The PDK used here is IHP SG13G2 with a modified .lib file: the timing, capacitance and power values were changed, while the .lef, .gds and wire RC files are unchanged. All results below are for the modified .lib, and differ from what the original PDK gives.

==> config.mk <==
export PLATFORM = ihp-sg13g2
export DESIGN_NAME = bit_receiver_flat
export DESIGN_NICKNAME = d
export VERILOG_FILES = /design/src/rtl/send_recieve_pkg.sv /design/src/rtl/bit_receiver_if.sv /design/src/rtl/bit_receiver_sync_bit.sv /design/src/rtl/bit_receiver.sv /design/src/flat_wrapper.sv
export SDC_FILE = /design/constraint.sdc
export NUM_CORES = 1
export LEC_CHECK = 0
export BUFFER_PORTS_ARGS = -buffer_cell sg13g2_buf_1
export CELL_PAD_IN_SITES_DETAIL_PLACEMENT = 0
export CELL_PAD_IN_SITES_GLOBAL_PLACEMENT = 1
export CORE_UTILIZATION = 30
export CTS_BUF_LIST = sg13g2_buf_4 sg13g2_buf_8
export CTS_CLUSTER_SIZE = 8
export DETAILED_ROUTE_END_ITERATION = 16
export LIB_FILES = /design/modified/sg13g2_stdcell_typ_1p20V_25C.lib
export PLACE_DENSITY = 0.58
export SLEW_MARGIN = 40
export SYNTH_ARGS = -nofsm -noshare
export SYNTH_HDL_FRONTEND = slang
export SYNTH_SLANG_ARGS = --single-unit
export TNS_END_PERCENT = 1
==> constraint.sdc <==
create_clock -name clk -period 1.35 [get_ports clk]
set_input_delay 0.0675 -clock clk [delete_from_list [all_inputs] [get_ports clk]]
set_output_delay 0.0675 -clock clk [all_outputs]
set_load 0.03 [all_outputs]
==> src/rtl/send_recieve_pkg.sv <==
// Shared types and constants for the bit0/bit1/dt send-receive handshake.
package send_recieve_pkg;

  typedef enum logic [1:0] {IDLE, OFFER, HOLD, RELEASE} state_t;

  localparam int DEF_WIDTH       = 8;
  localparam int DEF_SYNC_STAGES = 2;
  localparam int DEF_TIMEOUT     = 255;

  // Bits needed to hold values 0..value-1.
  function automatic int clog2(input int value);
    int r;
    r = 0;
    while ((1 << r) < value) r++;
    return r;
  endfunction

endpackage

==> src/rtl/bit_receiver_if.sv <==
// Handshake lines between the sender cells and the receiver, plus the word
// output bus. The master modport belongs to the sender/consumer side.
interface bit_receiver_if import send_recieve_pkg::*; #(
  parameter int WIDTH = DEF_WIDTH
) ();

  logic                          bit0;
  logic                          bit1;
  logic                          dt;
  logic                          err_clr;
  logic                          ack;
  logic                          senack;
  logic [WIDTH-1:0]              word;
  logic                          word_valid;
  logic [clog2(WIDTH+1)-1:0]     bit_count;
  logic                          proto_err;

  modport master (
    output bit0, bit1, dt, err_clr,
    input  ack, senack, word, word_valid, bit_count, proto_err
  );

  modport slave (
    input  bit0, bit1, dt, err_clr,
    output ack, senack, word, word_valid, bit_count, proto_err
  );

endinterface

==> src/rtl/bit_receiver_sync_bit.sv <==
// Multi-flop synchroniser for one asynchronous input line.
module sync_bit #(
  parameter int STAGES = 2
) (
  input  logic clk,
  input  logic reset,
  input  logic din,
  output logic dout
);

  logic [STAGES-1:0] sr;

  always_ff @(posedge clk or negedge reset) begin
    if (!reset) sr <= '0;
    else        sr <= {sr[STAGES-2:0], din};
  end

  assign dout = sr[STAGES-1];

endmodule

==> src/rtl/bit_receiver.sv <==
// Receiver side of the bit0/bit1/dt handshake: acknowledges each offered bit,
// shifts it in MSB-first and strobes word_valid when WIDTH bits have arrived.
module bit_receiver import send_recieve_pkg::*; #(
  parameter int WIDTH       = DEF_WIDTH,
  parameter int SYNC_STAGES = DEF_SYNC_STAGES,
  parameter int TIMEOUT     = DEF_TIMEOUT
) (
  input  logic            clk,
  input  logic            reset,
  bit_receiver_if.slave   rx
);

  localparam int CW = clog2(WIDTH + 1);
  localparam int TW = clog2(TIMEOUT + 1);

  logic b0s, b1s, dts;

  sync_bit #(.STAGES(SYNC_STAGES)) u_sync_b0 (.clk(clk), .reset(reset), .din(rx.bit0), .dout(b0s));
  sync_bit #(.STAGES(SYNC_STAGES)) u_sync_b1 (.clk(clk), .reset(reset), .din(rx.bit1), .dout(b1s));
  sync_bit #(.STAGES(SYNC_STAGES)) u_sync_dt (.clk(clk), .reset(reset), .din(rx.dt),   .dout(dts));

  state_t           state, state_nxt;
  logic             lat_bit;
  logic [WIDTH-1:0] shreg, shreg_nxt;
  logic [CW-1:0]    bit_count;
  logic [TW-1:0]    tmo_cnt;
  logic [WIDTH-1:0] word_q;
  logic             ack_q, senack_q, word_valid_q, proto_err_q;
  logic             err_evt, commit, latch_offer, tmo_hit;

  always_comb begin
    state_nxt   = state;
    err_evt     = 1'b0;
    commit      = 1'b0;
    latch_offer = 1'b0;
    tmo_hit     = (state != IDLE) && (tmo_cnt == TW'(TIMEOUT));
    shreg_nxt   = {shreg[WIDTH-2:0], lat_bit};
    if (tmo_hit) begin
      err_evt   = 1'b1;
      state_nxt = IDLE;
    end else begin
      case (state)
        IDLE: begin
          if ((b0s && b1s) || dts) begin
            err_evt = 1'b1;
          end else if (b0s || b1s) begin
            latch_offer = 1'b1;
            state_nxt   = OFFER;
          end
        end
        OFFER: begin
          // Sender switching to the opposite line mid-offer is a violation.
          if (lat_bit ? b0s : b1s) begin
            err_evt   = 1'b1;
            state_nxt = IDLE;
          end else if (!b0s && !b1s && !dts) begin
            state_nxt = HOLD;
          end
        end
        HOLD: begin
          if (b0s || b1s) begin
            err_evt   = 1'b1;
            state_nxt = IDLE;
          end else if (dts) begin
            commit    = 1'b1;
            state_nxt = RELEASE;
          end
        end
        RELEASE: begin
          if (!dts) state_nxt = IDLE;
        end
        default: state_nxt = IDLE;
      endcase
    end
  end

  always_ff @(posedge clk or negedge reset) begin
    if (!reset) begin
      state        <= IDLE;
      lat_bit      <= 1'b0;
      shreg        <= '0;
      bit_count    <= '0;
      tmo_cnt      <= '0;
      word_q       <= '0;
      ack_q        <= 1'b0;
      senack_q     <= 1'b0;
      word_valid_q <= 1'b0;
      proto_err_q  <= 1'b0;
    end else begin
      state        <= state_nxt;
      ack_q        <= (state_nxt == OFFER);
      senack_q     <= (state_nxt == RELEASE);
      word_valid_q <= 1'b0;
      tmo_cnt      <= (state == IDLE || state_nxt != state) ? '0 : tmo_cnt + 1'b1;
      if (latch_offer) lat_bit <= b1s;
      if (commit) begin
        shreg <= shreg_nxt;
        if (bit_count == CW'(WIDTH - 1)) begin
          word_q       <= shreg_nxt;
          word_valid_q <= 1'b1;
          bit_count    <= '0;
        end else begin
          bit_count <= bit_count + 1'b1;
        end
      end
      // A new error outranks a simultaneous clear.
      if (err_evt)         proto_err_q <= 1'b1;
      else if (rx.err_clr) proto_err_q <= 1'b0;
    end
  end

  assign rx.ack        = ack_q;
  assign rx.senack     = senack_q;
  assign rx.word       = word_q;
  assign rx.word_valid = word_valid_q;
  assign rx.bit_count  = bit_count;
  assign rx.proto_err  = proto_err_q;

endmodule

==> src/flat_wrapper.sv <==
// flat-port wrapper written by rule: the top's interface ports become plain ports
module bit_receiver_flat import send_recieve_pkg::*;
#(
  parameter int WIDTH       = DEF_WIDTH,
  parameter int SYNC_STAGES = DEF_SYNC_STAGES,
  parameter int TIMEOUT     = DEF_TIMEOUT
)
  (clk, reset, rx_bit0, rx_bit1, rx_dt, rx_err_clr, rx_ack, rx_senack, rx_word, rx_word_valid, rx_bit_count, rx_proto_err);
  bit_receiver_if #(.WIDTH(WIDTH)) rx_i ();
  input  logic clk;
  input  logic reset;
  input wire logic [$bits(rx_i.bit0)-1:0] rx_bit0;
  input wire logic [$bits(rx_i.bit1)-1:0] rx_bit1;
  input wire logic [$bits(rx_i.dt)-1:0] rx_dt;
  input wire logic [$bits(rx_i.err_clr)-1:0] rx_err_clr;
  output wire logic [$bits(rx_i.ack)-1:0] rx_ack;
  output wire logic [$bits(rx_i.senack)-1:0] rx_senack;
  output wire logic [$bits(rx_i.word)-1:0] rx_word;
  output wire logic [$bits(rx_i.word_valid)-1:0] rx_word_valid;
  output wire logic [$bits(rx_i.bit_count)-1:0] rx_bit_count;
  output wire logic [$bits(rx_i.proto_err)-1:0] rx_proto_err;
  assign rx_i.bit0 = rx_bit0;
  assign rx_i.bit1 = rx_bit1;
  assign rx_i.dt = rx_dt;
  assign rx_i.err_clr = rx_err_clr;
  assign rx_ack = rx_i.ack;
  assign rx_senack = rx_i.senack;
  assign rx_word = rx_i.word;
  assign rx_word_valid = rx_i.word_valid;
  assign rx_bit_count = rx_i.bit_count;
  assign rx_proto_err = rx_i.proto_err;
  bit_receiver #(.WIDTH(WIDTH), .SYNC_STAGES(SYNC_STAGES), .TIMEOUT(TIMEOUT)) u_core (.clk(clk), .reset(reset), .rx(rx_i));
endmodule
==> ihp-sg13g2_excerpts/config.mk <==
# Some lines of ihp-sg13g2/config.mk
# A value set with ?= is a default, which the design's own settings replace.
export DONT_USE_CELLS += \
sg13g2_lgcp_1 \
sg13g2_sighold \
sg13g2_slgcp_1 \
sg13g2_dfrbp_2
export CORE_MARGIN ?= 17.5
export PLACE_DENSITY ?= 0.65
export MIN_ROUTING_LAYER    ?= Metal2
export MAX_ROUTING_LAYER    ?= Metal5
==> ihp-sg13g2_excerpts/tech.lef <==
# Some lines of ihp-sg13g2/lef/sg13g2_tech.lef
LAYER Metal2
  TYPE ROUTING ;
  DIRECTION VERTICAL ;
  PITCH 0.48 ;
  WIDTH 0.20 ;
END Metal2
LAYER Metal3
  TYPE ROUTING ;
  DIRECTION HORIZONTAL ;
  PITCH 0.42 ;
  WIDTH 0.20 ;
END Metal3
LAYER Metal4
  TYPE ROUTING ;
  DIRECTION VERTICAL ;
  PITCH 0.48 ;
  WIDTH 0.20 ;
END Metal4
LAYER Metal5
  TYPE ROUTING ;
  DIRECTION HORIZONTAL ;
  PITCH 0.42 ;
  WIDTH 0.20 ;
END Metal5
# Some lines of ihp-sg13g2/lef/sg13g2_stdcell.lef
SITE CoreSite
  CLASS CORE ;
  SIZE 0.48 BY 3.78 ;
END CoreSite
==> ihp-sg13g2_excerpts/setRC.tcl <==
# Some lines of ihp-sg13g2/setRC.tcl
# kohm/um and pF/um, for estimates until the routed wires are extracted.
set_layer_rc -layer Metal2 -resistance 2.53519E-03 -capacitance 1.69121E-04
set_layer_rc -layer Metal3 -resistance 1.54329E-03 -capacitance 1.82832E-04
set_layer_rc -layer Metal4 -resistance 6.31424E-04 -capacitance 1.66454E-04
set_layer_rc -layer Metal5 -resistance 6.84051E-04 -capacitance 8.57431E-05
set_wire_rc -signal -resistance 2.07259E-03 -capacitance 1.73072E-04
set_wire_rc -clock -resistance 2.48603E-03 -capacitance 1.44812E-04
==> ihp-sg13g2_excerpts/modified/cells.lib <==
/* modified .lib: these are not the original PDK's values */
/* An excerpt, not the whole library; the values are the modified ones that the flow read. It holds,
   for a selection of cell families, the type with the most total area after synthesis of the first
   run. It also covers part of the worst setup path after layout of the first run. Some of that
   path's arcs have their delay table, with only the index points near the path's slews and loads.
   Of an arc's conditions, only those that set its delay on the path are kept. The other tables are
   samples, cut to their first index points. Everything else is left out. */
/* /design/modified/sg13g2_stdcell_typ_1p20V_25C.lib (modified) */
library (sg13g2_stdcell_typ_1p20V_25C) {
  delay_model : table_lookup;
  capacitive_load_unit (1,pf);
  leakage_power_unit : "1pW";
  time_unit : "1ns";
  voltage_unit : "1V";
  nom_voltage : 1.2;
  power_lut_template (POWER_7x7ds1) {
    variable_1 : input_transition_time;
    variable_2 : total_output_net_capacitance;
  }
  lu_table_template (TIMING_DELAY_7x7ds1) {
    variable_1 : input_net_transition;
    variable_2 : total_output_net_capacitance;
  }
  power_lut_template (passive_POWER_7x1ds1) {
    variable_1 : input_transition_time;
  }
  cell (sg13g2_a21oi_1) {
    area : 9.072;
    cell_leakage_power : 115.622;
    pin (Y) {
      direction : "output";
      function : "!((A1*A2)+B1)";
      max_capacitance : 0.3;
      timing () {
        related_pin : "A1";
        timing_sense : negative_unate;
        timing_type : combinational;
        cell_rise (TIMING_DELAY_7x7ds1) {
          index_1 ("0.0186, 0.0966, 0.174");
          index_2 ("0.001, 0.0234, 0.039");
          values ( \
            "0.0661434, 0.251971, 0.378918", \
            "0.102433, 0.297738, 0.425283", \
            "0.122299, 0.336217, 0.465385" \
          );
        }
      }
    }
    pin (A1) {
      direction : "input";
      capacitance : 0.00340573;
    }
    pin (A2) {
      direction : "input";
      capacitance : 0.00344592;
    }
    pin (B1) {
      direction : "input";
      capacitance : 0.00325247;
    }
  }
  cell (sg13g2_and4_1) {
    area : 14.5152;
    cell_leakage_power : 208.115;
    pin (X) {
      direction : "output";
      function : "(A*B*C*D)";
      max_capacitance : 0.3;
    }
    pin (A) {
      direction : "input";
      capacitance : 0.00317549;
    }
    pin (B) {
      direction : "input";
      capacitance : 0.00334436;
    }
    pin (C) {
      direction : "input";
      capacitance : 0.00333819;
    }
    pin (D) {
      direction : "input";
      capacitance : 0.00334886;
    }
  }
  cell (sg13g2_and4_2) {
    area : 16.3296;
    pin (X) {
      direction : "output";
      function : "(A*B*C*D)";
      max_capacitance : 0.6;
      timing () {
        related_pin : "A";
        timing_sense : positive_unate;
        timing_type : combinational;
        cell_rise (TIMING_DELAY_7x7ds1) {
          index_1 ("0.0966, 0.174");
          index_2 ("0.001, 0.0468");
          values ( \
            "0.25437, 0.399968", \
            "0.295678, 0.442393" \
          );
        }
      }
    }
    pin (A) {
      direction : "input";
      capacitance : 0.00318072;
    }
    pin (B) {
      direction : "input";
      capacitance : 0.00334006;
    }
    pin (C) {
      direction : "input";
      capacitance : 0.00333712;
    }
    pin (D) {
      direction : "input";
      capacitance : 0.00334611;
    }
  }
  cell (sg13g2_buf_2) {
    area : 9.072;
    cell_leakage_power : 236.008;
    pin (X) {
      direction : "output";
      function : "A";
      max_capacitance : 0.6;
    }
    pin (A) {
      direction : "input";
      capacitance : 0.00361458;
    }
  }
  cell (sg13g2_buf_4) {
    area : 14.5152;
    pin (X) {
      direction : "output";
      function : "A";
      max_capacitance : 1.2;
      timing () {
        related_pin : "A";
        timing_sense : positive_unate;
        timing_type : combinational;
        cell_fall (TIMING_DELAY_7x7ds1) {
          index_1 ("0.0966, 0.174, 0.3294");
          index_2 ("0.001, 0.0936, 0.156");
          values ( \
            "0.11582, 0.191464, 0.232725", \
            "0.144449, 0.222512, 0.263736", \
            "0.185187, 0.268869, 0.310236" \
          );
        }
      }
    }
    pin (A) {
      direction : "input";
      capacitance : 0.00510897;
    }
  }
  cell (sg13g2_dfrbpq_1) {
    area : 48.9888;
    cell_leakage_power : 648.355;
    pin (Q) {
      direction : "output";
      function : "IQ";
      max_capacitance : 0.3;
      timing () {
        related_pin : "CLK";
        timing_sense : non_unate;
        timing_type : rising_edge;
        cell_fall (TIMING_DELAY_7x7ds1) {
          index_1 ("0.0186, 0.0966, 0.174");
          index_2 ("0.001, 0.0234");
          values ( \
            "0.169714, 0.23003", \
            "0.211083, 0.271538", \
            "0.238895, 0.299318" \
          );
        }
      }
    }
    pin (CLK) {
      direction : "input";
      capacitance : 0.00276968;
      internal_power () {
        rise_power (passive_POWER_7x1ds1) {
          index_1 ("0.0186, 0.0966, 0.174");
          values ( \
            "0.0102735, 0.00991427, 0.00993882" \
          );
        }
      }
    }
    pin (D) {
      direction : "input";
      capacitance : 0.00141962;
    }
    pin (RESET_B) {
      direction : "input";
      capacitance : 0.00508666;
    }
    ff (IQ,IQN) {
      clear : "RESET_B'";
      clocked_on : "CLK";
      next_state : "D";
    }
  }
  cell (sg13g2_inv_1) {
    area : 5.4432;
    cell_leakage_power : 92.6147;
    pin (Y) {
      direction : "output";
      function : "!(A)";
      max_capacitance : 0.3;
      timing () {
        related_pin : "A";
        timing_sense : negative_unate;
        timing_type : combinational;
        cell_rise (TIMING_DELAY_7x7ds1) {
          index_1 ("0.0186, 0.0966");
          index_2 ("0.001, 0.0234");
          values ( \
            "0.024472, 0.101027", \
            "0.0474017, 0.151581" \
          );
        }
      }
    }
    pin (A) {
      direction : "input";
      capacitance : 0.00309685;
    }
  }
  cell (sg13g2_mux2_1) {
    area : 18.144;
    cell_leakage_power : 246.339;
    pin (X) {
      direction : "output";
      function : "(!S*A0)+(S*A1)";
      max_capacitance : 0.3;
      timing () {
        related_pin : "S";
        timing_sense : negative_unate;
        timing_type : combinational;
        when : "(A0 * !A1)";
        cell_rise (TIMING_DELAY_7x7ds1) {
          index_1 ("0.0186, 0.0966");
          index_2 ("0.001, 0.0234");
          values ( \
            "0.162942, 0.260574", \
            "0.209897, 0.307675" \
          );
        }
      }
      internal_power () {
        related_pin : "S";
        rise_power (POWER_7x7ds1) {
          index_1 ("0.0186, 0.0966, 0.174");
          index_2 ("0.001, 0.0234");
          values ( \
            "0.00753372, 0.00784962", \
            "0.00745791, 0.00775779", \
            "0.00743201, 0.00767313" \
          );
        }
      }
    }
    pin (A0) {
      direction : "input";
      capacitance : 0.00319763;
    }
    pin (A1) {
      direction : "input";
      capacitance : 0.0033173;
    }
    pin (S) {
      direction : "input";
      capacitance : 0.00580786;
    }
  }
  cell (sg13g2_nand3_1) {
    area : 9.072;
    pin (Y) {
      direction : "output";
      function : "!(A*B*C)";
      max_capacitance : 0.3;
      timing () {
        related_pin : "B";
        timing_sense : negative_unate;
        timing_type : combinational;
        cell_fall (TIMING_DELAY_7x7ds1) {
          index_1 ("0.0186, 0.0966");
          index_2 ("0.001, 0.0234");
          values ( \
            "0.0714418, 0.252782", \
            "0.106263, 0.298907" \
          );
        }
      }
    }
    pin (A) {
      direction : "input";
      capacitance : 0.00296616;
    }
    pin (B) {
      direction : "input";
      capacitance : 0.00309977;
    }
    pin (C) {
      direction : "input";
      capacitance : 0.00306855;
    }
  }
  cell (sg13g2_nand3b_1) {
    area : 12.7008;
    cell_leakage_power : 156.048;
    pin (Y) {
      direction : "output";
      function : "!(!A_N*B*C)";
      max_capacitance : 0.3;
    }
    pin (A_N) {
      direction : "input";
      capacitance : 0.00228924;
    }
    pin (B) {
      direction : "input";
      capacitance : 0.00306228;
    }
    pin (C) {
      direction : "input";
      capacitance : 0.00307954;
    }
  }
  cell (sg13g2_nor2_1) {
    area : 7.2576;
    cell_leakage_power : 85.4112;
    pin (Y) {
      direction : "output";
      function : "!(A+B)";
      max_capacitance : 0.3;
      internal_power () {
        related_pin : "B";
        rise_power (POWER_7x7ds1) {
          index_1 ("0.0186, 0.0966, 0.174");
          index_2 ("0.001, 0.0234");
          values ( \
            "0.00143851, 0.00170757", \
            "0.00138479, 0.00154445", \
            "0.00148402, 0.00153021" \
          );
        }
      }
    }
    pin (A) {
      direction : "input";
      capacitance : 0.00310149;
    }
    pin (B) {
      direction : "input";
      capacitance : 0.00297744;
    }
  }
  cell (sg13g2_nor2_2) {
    area : 10.8864;
    pin (Y) {
      direction : "output";
      function : "!(A+B)";
      max_capacitance : 0.3;
      timing () {
        related_pin : "A";
        timing_sense : negative_unate;
        timing_type : combinational;
        cell_rise (TIMING_DELAY_7x7ds1) {
          index_1 ("0.0186, 0.0966");
          index_2 ("0.001, 0.0234");
          values ( \
            "0.0531827, 0.143374", \
            "0.0846829, 0.184812" \
          );
        }
      }
    }
    pin (A) {
      direction : "input";
      capacitance : 0.00591939;
    }
    pin (B) {
      direction : "input";
      capacitance : 0.00571641;
    }
  }
  cell (sg13g2_o21ai_1) {
    area : 9.072;
    cell_leakage_power : 203.89;
    pin (Y) {
      direction : "output";
      function : "!((A1+A2)*B1)";
      max_capacitance : 0.3;
      timing () {
        related_pin : "A1";
        timing_sense : negative_unate;
        timing_type : combinational;
        cell_rise (TIMING_DELAY_7x7ds1) {
          index_1 ("0.0186, 0.0966, 0.174");
          index_2 ("0.001, 0.0234, 0.039");
          values ( \
            "0.0995938, 0.333204, 0.493166", \
            "0.142069, 0.381488, 0.541871", \
            "0.169687, 0.42281, 0.583781" \
          );
        }
      }
    }
    pin (A1) {
      direction : "input";
      capacitance : 0.00465274;
    }
    pin (A2) {
      direction : "input";
      capacitance : 0.00461003;
    }
    pin (B1) {
      direction : "input";
      capacitance : 0.00442929;
    }
  }
  cell (sg13g2_or3_2) {
    area : 14.5152;
    cell_leakage_power : 282.839;
    pin (X) {
      direction : "output";
      function : "(A+B+C)";
      max_capacitance : 0.6;
      timing () {
        related_pin : "A";
        timing_sense : positive_unate;
        timing_type : combinational;
        cell_rise (TIMING_DELAY_7x7ds1) {
          index_1 ("0.0186, 0.0966");
          index_2 ("0.001, 0.0468, 0.078");
          values ( \
            "0.10798, 0.214783, 0.278477", \
            "0.171455, 0.279283, 0.342793" \
          );
        }
      }
    }
    pin (A) {
      direction : "input";
      capacitance : 0.00305111;
    }
    pin (B) {
      direction : "input";
      capacitance : 0.00297542;
    }
    pin (C) {
      direction : "input";
      capacitance : 0.00282812;
    }
  }
  cell (sg13g2_xor2_1) {
    area : 14.5152;
    cell_leakage_power : 377.027;
    pin (X) {
      direction : "output";
      function : "(A^B)";
      max_capacitance : 0.3;
      timing () {
        related_pin : "A";
        timing_sense : non_unate;
        timing_type : combinational;
        cell_rise (TIMING_DELAY_7x7ds1) {
          index_1 ("0.0186, 0.0966, 0.174");
          index_2 ("0.001, 0.0234");
          values ( \
            "0.0757568, 0.24596", \
            "0.112668, 0.288659", \
            "0.135257, 0.324603" \
          );
        }
      }
    }
    pin (A) {
      direction : "input";
      capacitance : 0.00735395;
    }
    pin (B) {
      direction : "input";
      capacitance : 0.00657358;
    }
  }
}
(results with the modified .lib)
# Yosys cells after proc, flatten, opt, wreduce, memory -nomap -nowiden
# Index checks and enable logic that the tools add are counted.
dict set report op_classes {
  n_addsub 2
  eq_ne 8
  n_mux 28
  n_reduce_logical 14
}
# op count
set op_table {}
lappend op_table {{1-bit 2-to-1 mux} 16}
lappend op_table {{2-bit 2-to-1 mux} 8}
lappend op_table {{8-bit by 1-bit adder with 8-bit output, second input constant} 1}
lappend op_table {{8-bit equality test, second input constant} 1}
lappend op_table {{8-bit 2-to-1 mux} 1}
lappend op_table {{2-bit case mux with 4 select lines} 1}
lappend op_table {{2-bit equality test, second input constant} 3}
lappend op_table {{4-bit by 1-bit adder with 4-bit output, second input constant} 1}
lappend op_table {{2-bit by 1-bit equality test with 1-bit output, second input constant} 2}
lappend op_table {{4-bit by 3-bit equality test with 1-bit output, second input constant} 1}
lappend op_table {{1-bit logical AND} 4}
lappend op_table {{4-bit 2-to-1 mux} 1}
lappend op_table {{2-bit nonzero test} 2}
lappend op_table {{1-bit zero test} 3}
lappend op_table {{1-bit logical OR} 3}
lappend op_table {{1-bit case mux with 3 select lines} 1}
lappend op_table {{2-bit zero test} 1}
lappend op_table {{2-bit inequality test} 1}
lappend op_table {{2-bit AND reduction} 1}
dict set report totals {
  ff_bits 40
  in_bits 6
  output_inout_bits 16
  wordCells 65
}

# Longest topological paths before layout
# Gate-level depths: netlist of the first run.
dict set report depth {
  depth_word 10
  mapped_depth 6
  ltp_nobuf 4
}

# By module
# Synthesis of the first run repeated with hierarchy kept, for this count alone.
dict set report hier_totals {
  cells_unflattened 145
  area_unflattened_um2 3126.2
}
# mod instances cells_each area_per_inst_um2 seq_area_each_um2
set modules_own_cells {}
lappend modules_own_cells {bit_receiver 1 139 2832.2 1665.6}
lappend modules_own_cells {sync_bit 3 2 98.0 98.0}

# Worst setup path before layout of the first run
# OpenSTA, ideal clock, no wires.
dict set report synth_timing {
  kind {flip-flop to flip-flop}
  startpoint {register u_core.tmo_cnt[0]}
  endpoint {register u_core.word_q[0] (netlist: u_core.rx.word[0])}
  setup_ns 0.140
  arrival_time_ns 1.226
  required_time_ns 1.210
  slack_ns -0.017
  stages_incl_launch_ff 6
  n_path_buf 1
  synth_period_minus_slack_ns 1.367
  path_cell_list {dfrbpq_1 -> nand4_1 -> or2_1 -> nand3_1 -> buf_4 -> mux2_1}
}
dict set report synth_via {
  elab_chain_len 4
}
# element line
set synth_rtl {}
lappend synth_rtl {{start: declaration} bit_receiver.sv:26} ;# logic [TW-1:0] tmo_cnt;
lappend synth_rtl {{start signal: assignment} bit_receiver.sv:94} ;# tmo_cnt <= (state == IDLE || state_nxt != state) ? '0 : tmo_cnt + 1'b1;
lappend synth_rtl {{8-bit equality test} bit_receiver.sv:36} ;# tmo_hit = (state != IDLE) && (tmo_cnt == TW'(TIMEOUT));
lappend synth_rtl {{1-bit logical AND} bit_receiver.sv:36}
lappend synth_rtl {{1-bit 2-to-1 mux} bit_receiver.sv:38} ;# if (tmo_hit) begin
lappend synth_rtl {{2-bit AND reduction (no source line)} n/a}
lappend synth_rtl {{end signal: assignment} bit_receiver.sv:99} ;# word_q <= shreg_nxt;
lappend synth_rtl {{end: declaration} bit_receiver.sv:27} ;# logic [WIDTH-1:0] word_q;
# No other way between the ends.
# A chain may end at the register's enable or synchronous reset.

# Worst setup path in the final report of the first run
dict set report layout_timing {
  startpoint {register u_core.u_sync_b0.sr[1]}
  endpoint {register u_core.word_q[5] (netlist: u_core.rx.word[5])}
}
dict set report layout_via {
  elab_chain_len 5
}
# element line
set layout_rtl {}
lappend layout_rtl {{start: declaration} bit_receiver_sync_bit.sv:11} ;# logic [STAGES-1:0] sr;
lappend layout_rtl {{start signal: assignment} bit_receiver_sync_bit.sv:15} ;# else sr <= {sr[STAGES-2:0], din};
lappend layout_rtl {{1-bit logical OR} bit_receiver.sv:61} ;# if (b0s || b1s) begin
lappend layout_rtl {{1-bit 2-to-1 mux} bit_receiver.sv:61}
lappend layout_rtl {{1-bit 2-to-1 mux} bit_receiver.sv:42} ;# case (state)
lappend layout_rtl {{1-bit 2-to-1 mux} bit_receiver.sv:38}
lappend layout_rtl {{2-bit AND reduction (no source line)} n/a}
# No other way between the ends.

# The excerpt's cells in the synthesized netlist of the first run
# cell_type count total_area_um2
set synth_cell_usage {}
lappend synth_cell_usage {dfrbpq_1 40 1959.6}
lappend synth_cell_usage {mux2_1 17 308.4}
lappend synth_cell_usage {nor2_1 16 116.1}
lappend synth_cell_usage {xor2_1 6 87.1}
lappend synth_cell_usage {and4_1 4 58.1}
lappend synth_cell_usage {nand3b_1 4 50.8}
lappend synth_cell_usage {a21oi_1 5 45.4}
lappend synth_cell_usage {nand3_1 5 45.4}
lappend synth_cell_usage {buf_2 4 36.3}
lappend synth_cell_usage {and4_2 2 32.7}
lappend synth_cell_usage {inv_1 6 32.7}
lappend synth_cell_usage {buf_4 2 29.0}
lappend synth_cell_usage {o21ai_1 3 27.2}
lappend synth_cell_usage {nor2_2 2 21.8}
lappend synth_cell_usage {or3_2 1 14.5}
lappend synth_cell_usage {{types not in the excerpt (16)} 34 353.7}
lappend synth_cell_usage {total 151 3218.7}

# Cell delays on the worst setup path of the routed design of the first run
# With extracted wires. A load is pins plus wire; the timer also models wire resistance, so a delay can differ from the table's value at that load.
dict set report layout_path_start {
  kind {flip-flop to flip-flop}
  launch_clock_arrival_ns 0.2724
}
# cell_type pins edge_in_out wire_delay_in_ns input_slew_ns load_pF cell_delay_ns t_out_ns
set layout_arcs {}
lappend layout_arcs {dfrbpq_1 {CLK -> Q} {rise -> fall} 0.0000 0.0434 0.0129 0.2148 0.4872}
lappend layout_arcs {nor2_2 {A -> Y} {fall -> rise} 0.0001 0.0526 0.0185 0.1405 0.6279}
lappend layout_arcs {and4_2 {A -> X} {rise -> rise} 0.0003 0.1271 0.0102 0.3000 0.9282}
lappend layout_arcs {nand3_1 {B -> Y} {rise -> fall} 0.0001 0.0817 0.0108 0.1832 1.1115}
lappend layout_arcs {buf_4 {A -> X} {fall -> fall} 0.0002 0.1535 0.0573 0.1831 1.2948}
lappend layout_arcs {mux2_1 {S -> X} {fall -> rise} 0.0009 0.0704 0.0032 0.2036 1.4993}
dict set report layout_path_end {
  arrival_time_ns 1.4993
  required_time_ns 1.4951
  slack_ns -0.0042
}

(results with the modified .lib)
==> impl_metrics.csv, run 1 <==
group,metric,value,unit
status,run_status,"finished with violations",
status,violations_in_the_final_reports,"setup timing",
placed_design,place.gp.congestion,0.456,
power_and_ir_drop,comb_power_share,12.3,%
synth,ys_seq_area_share,60.9,%
synth,dominantRegCellSynth,"sg13g2_dfrbpq_1",
sta,finalWorstPathRequiredPeriod,1.35,ns
power_and_ir_drop,power_density,618,nW/um2
sta,timing.final.crit_share,100,%
critical_path,endpoint_kind,"register",
grt,antenna_violations_before_repair,0,
grt,maximum_number_of_pins_on_one_net_before_global_route_repair,9,
detailed_routing,route.detailed.drc,0,
synth,avgSynthCellArea,21.3,um2
detailed_routing,routedWlPerCell,22.9,um
grt,global_route_wire_length_before_repair,8.60,mm
synth,synth.top_cells.by_area,"sg13g2_dfrbpq_1 (61%), sg13g2_mux2_1 (9.6%), sg13g2_nor2_1 (3.6%)",
finish,antenna_cells,0,
clock_network,numCtsBuffers,9,
power_and_ir_drop,power.net_switching,473,uW
clock_network,clock_sinks,40,
finish,final_nets,231,
floorplan,die_x,139,um
placed_design,dpl.hpwl,3.94,mm
finish,stdcell_area,3880,um2
clock_network,worst_skew_pair.late_latency,0.28,ns
synth,synth-seq-cells,40,
detailed_routing,detail-route-antenna-nets,0,
power_and_ir_drop,power.switching_fraction,19.7,%
synth,synth_fp_nets,157,
placed_design,io_buffers,21,
floorplan,floorplan.io_pins,22,
finish,final.fill_count,679,
floorplan,taps,0,
finish,areaGrowthSynthToFinish,20.5,%
sta,grt_setup_unrepaired,"yes",
floorplan,initial_core_util,30.6,%
sta,worst_clock_skew,0.0120,ns
synth,yosysMostFrequentCell,"sg13g2_dfrbpq_1",
clock_network,tritoncts,"built",
critical_path,timing.critical_path.fanout_max,8,
grt,grtUsageTotal,4.00,%
floorplan,floorplan.rows,27,
sta,worstMarginPinSlew,0.253,ns
critical_path,arrival_time_reported_for_the_critical_path_endpoint,1.50,ns
critical_path,critPathKind,"reg2reg",
synth,netlist_top_cells_count,"sg13g2_dfrbpq_1 (40), sg13g2_mux2_1 (17), sg13g2_nor2_1 (16)",
sta,pins_over_their_fanout_limit,0,
power_and_ir_drop,pwr-share-clk,21.0,%
sta,timing_max_transition_violations_final,0,
power_and_ir_drop,internal-power,1.92,mW
finish,drive_gt1_share,13.5,%
sta,fin_tns_setup,-0.00485,ns
floorplan,fp.dieArea,19200,um2
detailed_routing,drt-total-wl,5.11,mm
detailed_routing,via_count,1306,
grt,vias_in_the_first_global_route,1443,
synth,synth_top_area_share,60.9,%
synth,syn_inst,151,
job,maxcap_violations,0,
sta,max-slew-margin-rel,89.9,%
synth,netlist_area,3220,um2
sta,final_critical_path_setup_slack,-0.00419,ns
grt,grt_overflow,0,
floorplan,coreArea,10500,um2
synth,synthesis.yosys.warnings,1,
sta,timing.final.hold_violations,0,
detailed_routing,detail_route.iter0.violations,45,
floorplan,die_h,139,um
sta,fmaxAchievable,738,MHz
power_and_ir_drop,ir_worst_vdd,4.46,mV
finish,finalCoreUtilization,36.8,%
synth,netlist-cell-type-count,31,
placed_design,placedInstanceArea,3630,um2
critical_path,cp_data_required_time,1.50,ns
detailed_routing,drt_pre_antenna_iters,4,
sta,final_count_of_negative_setup_slack_endpoints,2,
clock_network,cts_root_buf,"sg13g2_buf_4",
placed_design,pre_cts_ws,-0.0231,ns
power_and_ir_drop,power_leakage,682,nW
power_and_ir_drop,seq_power_share,66.6,%
clock_network,clock_path_buffers,2,
worst_hold_path,worst_hold_path_type,"in2reg",
detailed_routing,drt-vias-per-instance,5.86,
critical_path,worstSetupStartpointType,"register",
clock_network,clk_transition_reported_paths,0.06,ns
clock_network,htree_levels,3,
synth,netlist.top_cell.by_area,"sg13g2_dfrbpq_1",
==> placed cells by master (no fill, tap or decap), types with 6 or more instances in the layout <==
| master | n |
|---|---|
| sg13g2_buf_4 | 14 |
| sg13g2_buf_2 | 7 |
| sg13g2_xor2_1 | 6 |
| sg13g2_dfrbpq_1 | 37 |
| sg13g2_inv_1 | 6 |
| sg13g2_mux2_1 | 17 |
| sg13g2_nor2_1 | 16 |
| sg13g2_buf_1 | 56 |
==> worst max-delay path: stages, from the launching register on <==
cell and delay [ns]:
sg13g2_dfrbpq_1 0.21, sg13g2_nor2_2 0.14, sg13g2_and4_2 0.30, sg13g2_nand3_1 0.18
sg13g2_buf_4 0.18, sg13g2_mux2_1 0.20
==> per-stage QoR <==
step / hold slack [ns] / total power, mW / std cells
2_1_floorplan: 0.103 / 1.78 / 151
3_3_place_gp: 0.166 / 1.90 / 205
3_5_place_dp: 0.166 / 1.90 / 205
4_1_cts: 0.127 / 2.41 / 221
5_1_grt: 0.144 / 2.50 / 223
6_report: 0.133 / 2.40 / 223
==> state kept, by name, summed over array words and instances, names as in the netlist <==
signal	cells
u_core.rx.ack	1
u_core.u_sync_b0.sr	2
u_core.state	2
u_core.u_sync_b1.sr	2
u_core.tmo_cnt	8
u_core.rx.word_valid	1
u_core.rx.senack	1
u_core.lat_bit	1
u_core.rx.proto_err	1
u_core.shreg	7
u_core.u_sync_dt.sr	2
u_core.rx.word	8
u_core.rx.bit_count	4
==> layout make-up <==
cell class                 count  area (um2)  area share, %
sequential                    40        1970           50.7
clock buffer                   9         131           3.37
multi-input combinational     97        1160           29.9
timing repair buffer          71         591           15.3
inverter                       6        32.7          0.842
==> power groups by stage <==
stage	Sequential [mW]	Clock, mW	Combinational (mW)
after floorplan	1.66	0	0.124
after global placement	1.62	0	0.281
after detailed placement	1.62	0	0.285
after CTS	1.60	0.523	0.292
after global routing	1.60	0.568	0.329
final	1.60	0.504	0.296
==> worst paths after layout <==
check | startpoint | to | slack, ns | cells past startpoint
min reg2reg | u_core.u_sync_dt.sr[0]$_DFF_PN0_ | u_core.u_sync_dt.sr[1]$_DFF_PN0_ | 0.20 | 0
max in group asynchronous | reset | u_core.tmo_cnt[0]$_DFF_PN0_ | 0.80 | 3
max | u_core.u_sync_b0.sr[1]$_DFF_PN0_ | u_core.rx.word[5]$_DFFE_PN0P_ | -0.004 | 5
max reg2reg | u_core.u_sync_b0.sr[1]$_DFF_PN0_ | u_core.rx.word[5]$_DFFE_PN0P_ | -0.004 | 5
min | rx_err_clr | u_core.rx.proto_err$_DFFE_PN0P_ | 0.13 | 4
min in group asynchronous | reset | u_core.shreg[1]$_DFFE_PN0P_ | 0.15 | 1
==> cells by family after synthesis <==
group / Yosys count / synth area share [%]
muxes: 17 / 9.58
DFF: 40 / 60.9
xor gates and xnor gates: 10 / 4.51
buffers and inverters: 14 / 3.50
AOI/OAI and AO/OA: 12 / 3.77
and+or+nand+nor: 58 / 17.8
==> what timing repair did <==
action | in CTS | in global routing
setup buffers | 4 | 2
hold buffers | 3 | 0
endpoints found under the setup margin | 8 | 29
resized for setup | 0 | 7
cloned | 0 | 0
hold endpoints to repair | 3 | 0
pin swaps | 4 | 12
==> routing by layer <==
layer	routed length (um)	up-vias	share of wire, %	global-route usage [%]
Metal5	0	-	0	0
Metal4	15	0	0.29	0
Metal3	2330	4	46	6.41
Metal2	2760	600	54	10.0
Metal1	-	702	-	-
(Power assumes the default switching activity.)
==> run 2: changes to the inputs <==
--- a/config.mk
+++ b/config.mk
@@ -12,6 +12,7 @@
 export CTS_BUF_LIST = sg13g2_buf_4 sg13g2_buf_8
 export CTS_CLUSTER_SIZE = 8
 export DETAILED_ROUTE_END_ITERATION = 16
+export GPL_TIMING_DRIVEN = 0
 export LIB_FILES = /design/modified/sg13g2_stdcell_typ_1p20V_25C.lib
 export PLACE_DENSITY = 0.58
 export SLEW_MARGIN = 40
(results with the modified .lib)
==> run 2 against run 1 <==
The run still ends with setup timing unresolved. Final cell count shrank 5.4%. Total power barely moved. Sequential power about the same. Critical endpoint is now u_core.rx.word[3]$_DFFE_PN0P_. Largest power group unchanged. Highest routed layer unchanged.
==> impl_metrics.csv, run 2 (synthesis results as in run 1) <==
group,metric,value,unit
detailed_routing,via_count,1265,
detailed_routing,detail_route.iter0.violations,48,
clock_network,clk_transition_reported_paths,0.05,ns
status,run_status,"finished with violations",
clock_network,numCtsBuffers,9,
worst_hold_path,worst_hold_path_type,"in2reg",
grt,grt_overflow,0,
detailed_routing,detail-route-antenna-nets,0,
clock_network,clock_sinks,40,
sta,final_critical_path_setup_slack,-0.0150,ns
worst_hold_path,timing.hold.worst_endpoint,"u_core.rx.proto_err$_DFFE_PN0P_",
floorplan,floorplan.rows,27,
sta,final_count_of_negative_setup_slack_endpoints,8,
critical_path,cp_data_required_time,1.51,ns
sta,fin_tns_setup,-0.0619,ns
finish,stdcell_count,211,
grt,vias_in_the_first_global_route,1358,
status,violations_in_the_final_reports,"setup timing",
detailed_routing,drt-total-wl,5.18,mm
critical_path,startpoint_of_the_most_critical_register_to_register_path,"u_core.u_sync_b1.sr[1]$_DFF_PN0_",
critical_path,reg2reg_slack,-0.02,ns
floorplan,coreArea,10500,um2
power_and_ir_drop,ir_worst_vdd,4.32,mV
finish,antenna_cells,0,
clock_network,cts_root_buf,"sg13g2_buf_4",
finish,drive_gt1_share,19.9,%
grt,use_metal4,0,%
sta,fmaxAchievable,733,MHz
sta,pins_over_their_fanout_limit,0,
power_and_ir_drop,power_density,623,nW/um2
critical_path,critPathKind,"reg2reg",
floorplan,floorplan.io_pins,22,
sta,timing.final.crit_share,101,%
finish,layout.cells.most_common,"sg13g2_buf_1",
power_and_ir_drop,power_leakage,689,nW
worst_hold_path,worstHoldStart,"rx_err_clr",
sta,finalWorstPathRequiredPeriod,1.37,ns
sta,timing_max_transition_violations_final,0,
detailed_routing,metal3_length,2.29,mm
grt,grtUsageTotal,4.07,%
grt,antenna_violations_before_repair,0,
clock_network,worst_skew_pair.late_latency,0.29,ns
clock_network,htree_levels,3,
floorplan,taps,0,
clock_network,tritoncts,"built",
grt,maximum_number_of_pins_on_one_net_before_global_route_repair,9,
detailed_routing,route.detailed.drc,0,
placed_design,io_buffers,21,
critical_path,timing.critical_path.fanout_max,8,
grt,use_metal2,10.5,%
detailed_routing,wl_metal4,32,um
finish,final_nets,219,
sta,grt_setup_unrepaired,"yes",
floorplan,die_x,139,um
floorplan,fp.dieArea,19200,um2
worst_hold_path,timing.hold.worst_path_depth,4,
critical_path,arrival_time_reported_for_the_critical_path_endpoint,1.52,ns
critical_path,rr_worst_depth,5,
critical_path,endpoint_kind,"register",
finish,areaGrowthSynthToFinish,19.7,%
critical_path,reg2reg_to,"u_core.rx.word[3]$_DFFE_PN0P_",
detailed_routing,drt-vias-per-instance,6.00,
sta,max-slew-margin-rel,88.4,%
clock_network,clock_path_buffers,2,
finish,mostFrequentLayoutCells,"sg13g2_buf_1 (41), sg13g2_dfrbpq_1 (31), sg13g2_mux2_1 (17)",
detailed_routing,routedWlPerCell,24.5,um
grt,grt.busiest_layer,"Metal2",
floorplan,die_h,139,um
job,maxcap_violations,0,
finish,finalCoreUtilization,36.6,%
sta,worstMarginPinSlew,0.291,ns
critical_path,worstSetupStartpointType,"register",
sta,timing.final.hold_violations,0,
placed_design,post-place-cells,186,
detailed_routing,drt_pre_antenna_iters,4,
detailed_routing,routed_length_on_metal2,2.85,mm
grt,global_route_wire_length_before_repair,8.45,mm
placed_design,dpl.hpwl,3.77,mm
grt,globalRoutemetal3Util,6.32,%
sta,worst_clock_skew,0.00594,ns
placed_design,place.gp.congestion,0.464,
floorplan,initial_core_util,30.6,%
run 2: what timing repair did:
item / in CTS / in global routing
pin swaps: 12 / 3
hold endpoints to repair: 3 / 0
hold buffers: 3 / 0
endpoints found under the setup margin: 30 / 29
setup buffers: 12 / 2
gates resized for setup: 25 / 6
run 2: cell type report:
| cell class | instances | area, um2 |
|---|---|---|
| Clock buffer | 9 | 131 |
| Buffer | 7 | 83.5 |
| Inverter | 6 | 34.5 |
| Multi-Input combinational cell | 97 | 1160 |
| Sequential cell | 40 | 1980 |
| Fill cell | 671 | 6680 |
| Timing Repair Buffer | 52 | 464 |
run 2: through the flow:
step                      hold slack (ns)  setup slack, ns  power (mW)  cell area, um2
final                               0.120          -0.0150        2.40            3850
after global routing                0.138           -0.183        2.50            3850
after CTS                           0.109          -0.0378        2.41            3820
after detailed placement            0.166           -0.494        1.88            3470
after global placement              0.166           -0.206        1.85            3370
after floorplan                     0.103          0.00244        1.78            3220
run 2: how the worst max path moves through the flow:
stage,from,end,slack (ns),depth (start not counted)
6_report,u_core.u_sync_b1.sr[1]$_DFF_PN0_,u_core.rx.word[3]$_DFFE_PN0P_,-0.02,5
5_1_grt,u_core.u_sync_b1.sr[1]$_DFF_PN0_,u_core.shreg[1]$_DFFE_PN0P_,-0.18,6
4_1_cts,u_core.u_sync_b0.sr[1]$_DFF_PN0_,u_core.rx.word[2]$_DFFE_PN0P_,-0.04,5
3_5_place_dp,u_core.tmo_cnt[1]$_DFF_PN0_,u_core.rx.word[2]$_DFFE_PN0P_,-0.49,6
3_3_place_gp,u_core.tmo_cnt[1]$_DFF_PN0_,u_core.rx.word[2]$_DFFE_PN0P_,-0.21,5
2_1_floorplan,u_core.tmo_cnt[4]$_DFF_PN0_,u_core.rx.word[0]$_DFFE_PN0P_,0.002,5
run 2: power breakdown:
part / switching (mW) / internal [mW]
Clock: 0.263 / 0.241
Combinational: 0.168 / 0.113
Sequential: 0.0401 / 1.57
Total: 0.471 / 1.93
run 2: layer usage:
layer,share of wire [%],vias up
Metal5,0,-
Metal4,0.62,0
Metal3,44,13
Metal2,55,576
Metal1,-,676
run 2: worst max-delay path, stage by stage (launching register included):
cell	delay, ns
sg13g2_dfrbpq_2	0.21
sg13g2_nor2_2	0.12
sg13g2_and4_2	0.30
sg13g2_nand3_1	0.23
sg13g2_buf_8	0.18
sg13g2_mux2_1	0.20
==> run 3: changes to the inputs <==
--- a/config.mk
+++ b/config.mk
@@ -19,4 +19,3 @@
 export SYNTH_ARGS = -nofsm -noshare
 export SYNTH_HDL_FRONTEND = slang
 export SYNTH_SLANG_ARGS = --single-unit
-export TNS_END_PERCENT = 1
(results with the modified .lib)
==> run 3 against run 2 <==
The flow still finishes with violations (setup timing). Via count up 2.4%. Total power up 1.4%. Core utilization up 1.1 points. Clock power about the same. Clock skew about the same. First-iteration DRC count up 13%. Register-to-register slack about the same. Die area unchanged. Worst setup slack worse by 0.0079 ns. Final cell count up 2.8%. Critical path type unchanged. Critical endpoint is now u_core.tmo_cnt[7]$_DFF_PN0_.
==> impl_metrics.csv, run 3 (synthesis results as in run 1) <==
group,metric,value,unit
grt,maximum_number_of_pins_on_one_net_before_global_route_repair,9,
grt,grtUsageTotal,4.11,%
floorplan,fp.dieArea,19200,um2
finish,stdcell_area,3960,um2
job,maxcap_violations,0,
finish,layout.cells.most_common,"sg13g2_buf_1",
grt,grt_overflow,0,
worst_hold_path,worst_hold_path_type,"in2reg",
detailed_routing,route.detailed.drc,0,
sta,worst_clock_skew,0.00589,ns
clock_network,worst_skew_pair.late_latency,0.28,ns
sta,final_count_of_negative_setup_slack_endpoints,11,
power_and_ir_drop,ir_worst_vdd,5.46,mV
grt,antenna_violations_before_repair,0,
detailed_routing,via_count,1295,
placed_design,place.gp.congestion,0.464,
floorplan,floorplan.io_pins,22,
detailed_routing,drt-total-wl,5.23,mm
detailed_routing,drt-vias-per-instance,5.97,
clock_network,clock_sinks,40,
sta,finalWorstPathRequiredPeriod,1.37,ns
floorplan,die_x,139,um
clock_network,numCtsBuffers,9,
finish,areaGrowthSynthToFinish,23.1,%
status,run_status,"finished with violations",
sta,final_critical_path_setup_slack,-0.0230,ns
placed_design,dpl.hpwl,3.77,mm
critical_path,endpoint_kind,"register",
floorplan,die_h,139,um
placed_design,pre_cts_ws,-0.494,ns
power_and_ir_drop,design_power_total,2.43,mW
sta,timing.final.crit_share,102,%
status,violations_in_the_final_reports,"setup timing",
sta,worstMarginPinSlew,0.299,ns
detailed_routing,detail_route.iter0.violations,54,
grt,global_route_wire_length_before_repair,8.55,mm
finish,drive_gt1_share,22.6,%
power_and_ir_drop,power_leakage,682,nW
placed_design,io_buffers,21,
floorplan,initial_core_util,30.6,%
sta,timing_max_transition_violations_final,0,
critical_path,crit_family,"simple AND/OR/NAND/NOR gates",
detailed_routing,routedWlPerCell,24.1,um
critical_path,crit_buf_inv,1,
critical_path,critical_path.slowest_cell,"sg13g2_and4_2",
finish,final_nets,225,
critical_path,timing.critical_path.fanout_max,5,
clock_network,clock_path_buffers,2,
sta,grt_setup_unrepaired,"yes",
detailed_routing,detail-route-antenna-nets,0,
clock_network,clk_transition_reported_paths,0.05,ns
grt,vias_in_the_first_global_route,1369,
detailed_routing,drt_pre_antenna_iters,4,
finish,antenna_cells,0,
sta,fmaxAchievable,728,MHz
critical_path,arrival_time_reported_for_the_critical_path_endpoint,1.53,ns
clock_network,cts_root_buf,"sg13g2_buf_4",
floorplan,coreArea,10500,um2
sta,timing.final.hold_violations,0,
floorplan,floorplan.rows,27,
sta,max-slew-margin-rel,88.1,%
clock_network,tritoncts,"built",
power_and_ir_drop,power_density,614,nW/um2
sta,hold_slack,0.119,ns
critical_path,worstSetupStartpointType,"register",
clock_network,htree_levels,3,
critical_path,critical-path-max-stage-delay,0.38,ns
sta,pins_over_their_fanout_limit,0,
finish,mostFrequentLayoutCells,"sg13g2_buf_1 (45), sg13g2_dfrbpq_1 (30), sg13g2_mux2_1 (17)",
critical_path,crit_path_cell_trace,"buf_1, and4_2, and4_1, xnor2_1, nor2_1",
floorplan,taps,0,
critical_path,cp_data_required_time,1.51,ns
critical_path,critPathKind,"reg2reg",
placed_design,placedInstanceArea,3470,um2
run 3: tightest hold or removal path, stage by stage:
cell	delay, ns
sg13g2_buf_1	0.06
sg13g2_inv_1	0.04
sg13g2_a22oi_1	0.10
sg13g2_o21ai_1	0.07
run 3: metrics by stage:
stage          cells  util [%]  setup TNS [ns]
2_1_floorplan    151         -               0
3_3_place_gp     172      32.0           -6.93
3_5_place_dp     186      33.0           -6.36
4_1_cts          212      36.3          -0.294
5_1_grt          217      37.6           -2.80
6_report         217      37.6          -0.148
run 3: what timing repair did:
action                                  4_1_cts  5_1_grt
setup buffers                                15        6
resized for setup                            24       19
endpoints found under the setup margin       30       29
hold endpoints to repair                      3        0
gates cloned                                  0        0
pin swaps                                    12       11
hold buffers                                  3        0
run 3: layout make-up:
cell class,instances,area (um2)
timing repair buffer,58,544
clock buffer,9,131
buffer,7,98.0
sequential,40,1980
multi-input combinational,97,1180
inverter,6,34.5
fill,663,6570
run 3: routing by layer:
| metal | up-vias | routed length [um] | GRT usage (%) |
|---|---|---|---|
| Metal5 | - | 0 | 0 |
| Metal4 | 0 | 64 | 0 |
| Metal3 | 12 | 2320 | 6.30 |
| Metal2 | 595 | 2850 | 10.7 |
| Metal1 | 688 | - | - |
run 3: path summary, 6_finish.rpt:
check | startpoint | endpoint | slack, ns | cells past startpoint
setup / recovery | u_core.tmo_cnt[0]$_DFF_PN0_ | u_core.tmo_cnt[7]$_DFF_PN0_ | -0.02 | 5
hold / removal | rx_err_clr | u_core.rx.proto_err$_DFFE_PN0P_ | 0.12 | 4
setup reg to reg | u_core.tmo_cnt[0]$_DFF_PN0_ | u_core.tmo_cnt[7]$_DFF_PN0_ | -0.02 | 5
hold reg to reg | u_core.u_sync_b1.sr[0]$_DFF_PN0_ | u_core.u_sync_b1.sr[1]$_DFF_PN0_ | 0.22 | 0
max in group asynchronous | reset | u_core.tmo_cnt[4]$_DFF_PN0_ | 0.77 | 3
min in group asynchronous | reset | u_core.rx.bit_count[3]$_DFFE_PN0P_ | 0.32 | 2
run 3: report_power, final:
group	switching, mW	internal, mW	total, mW
Combinational	0.178	0.138	0.316
Clock	0.262	0.241	0.504
Sequential	0.0396	1.57	1.61
Total	0.480	1.95	2.43
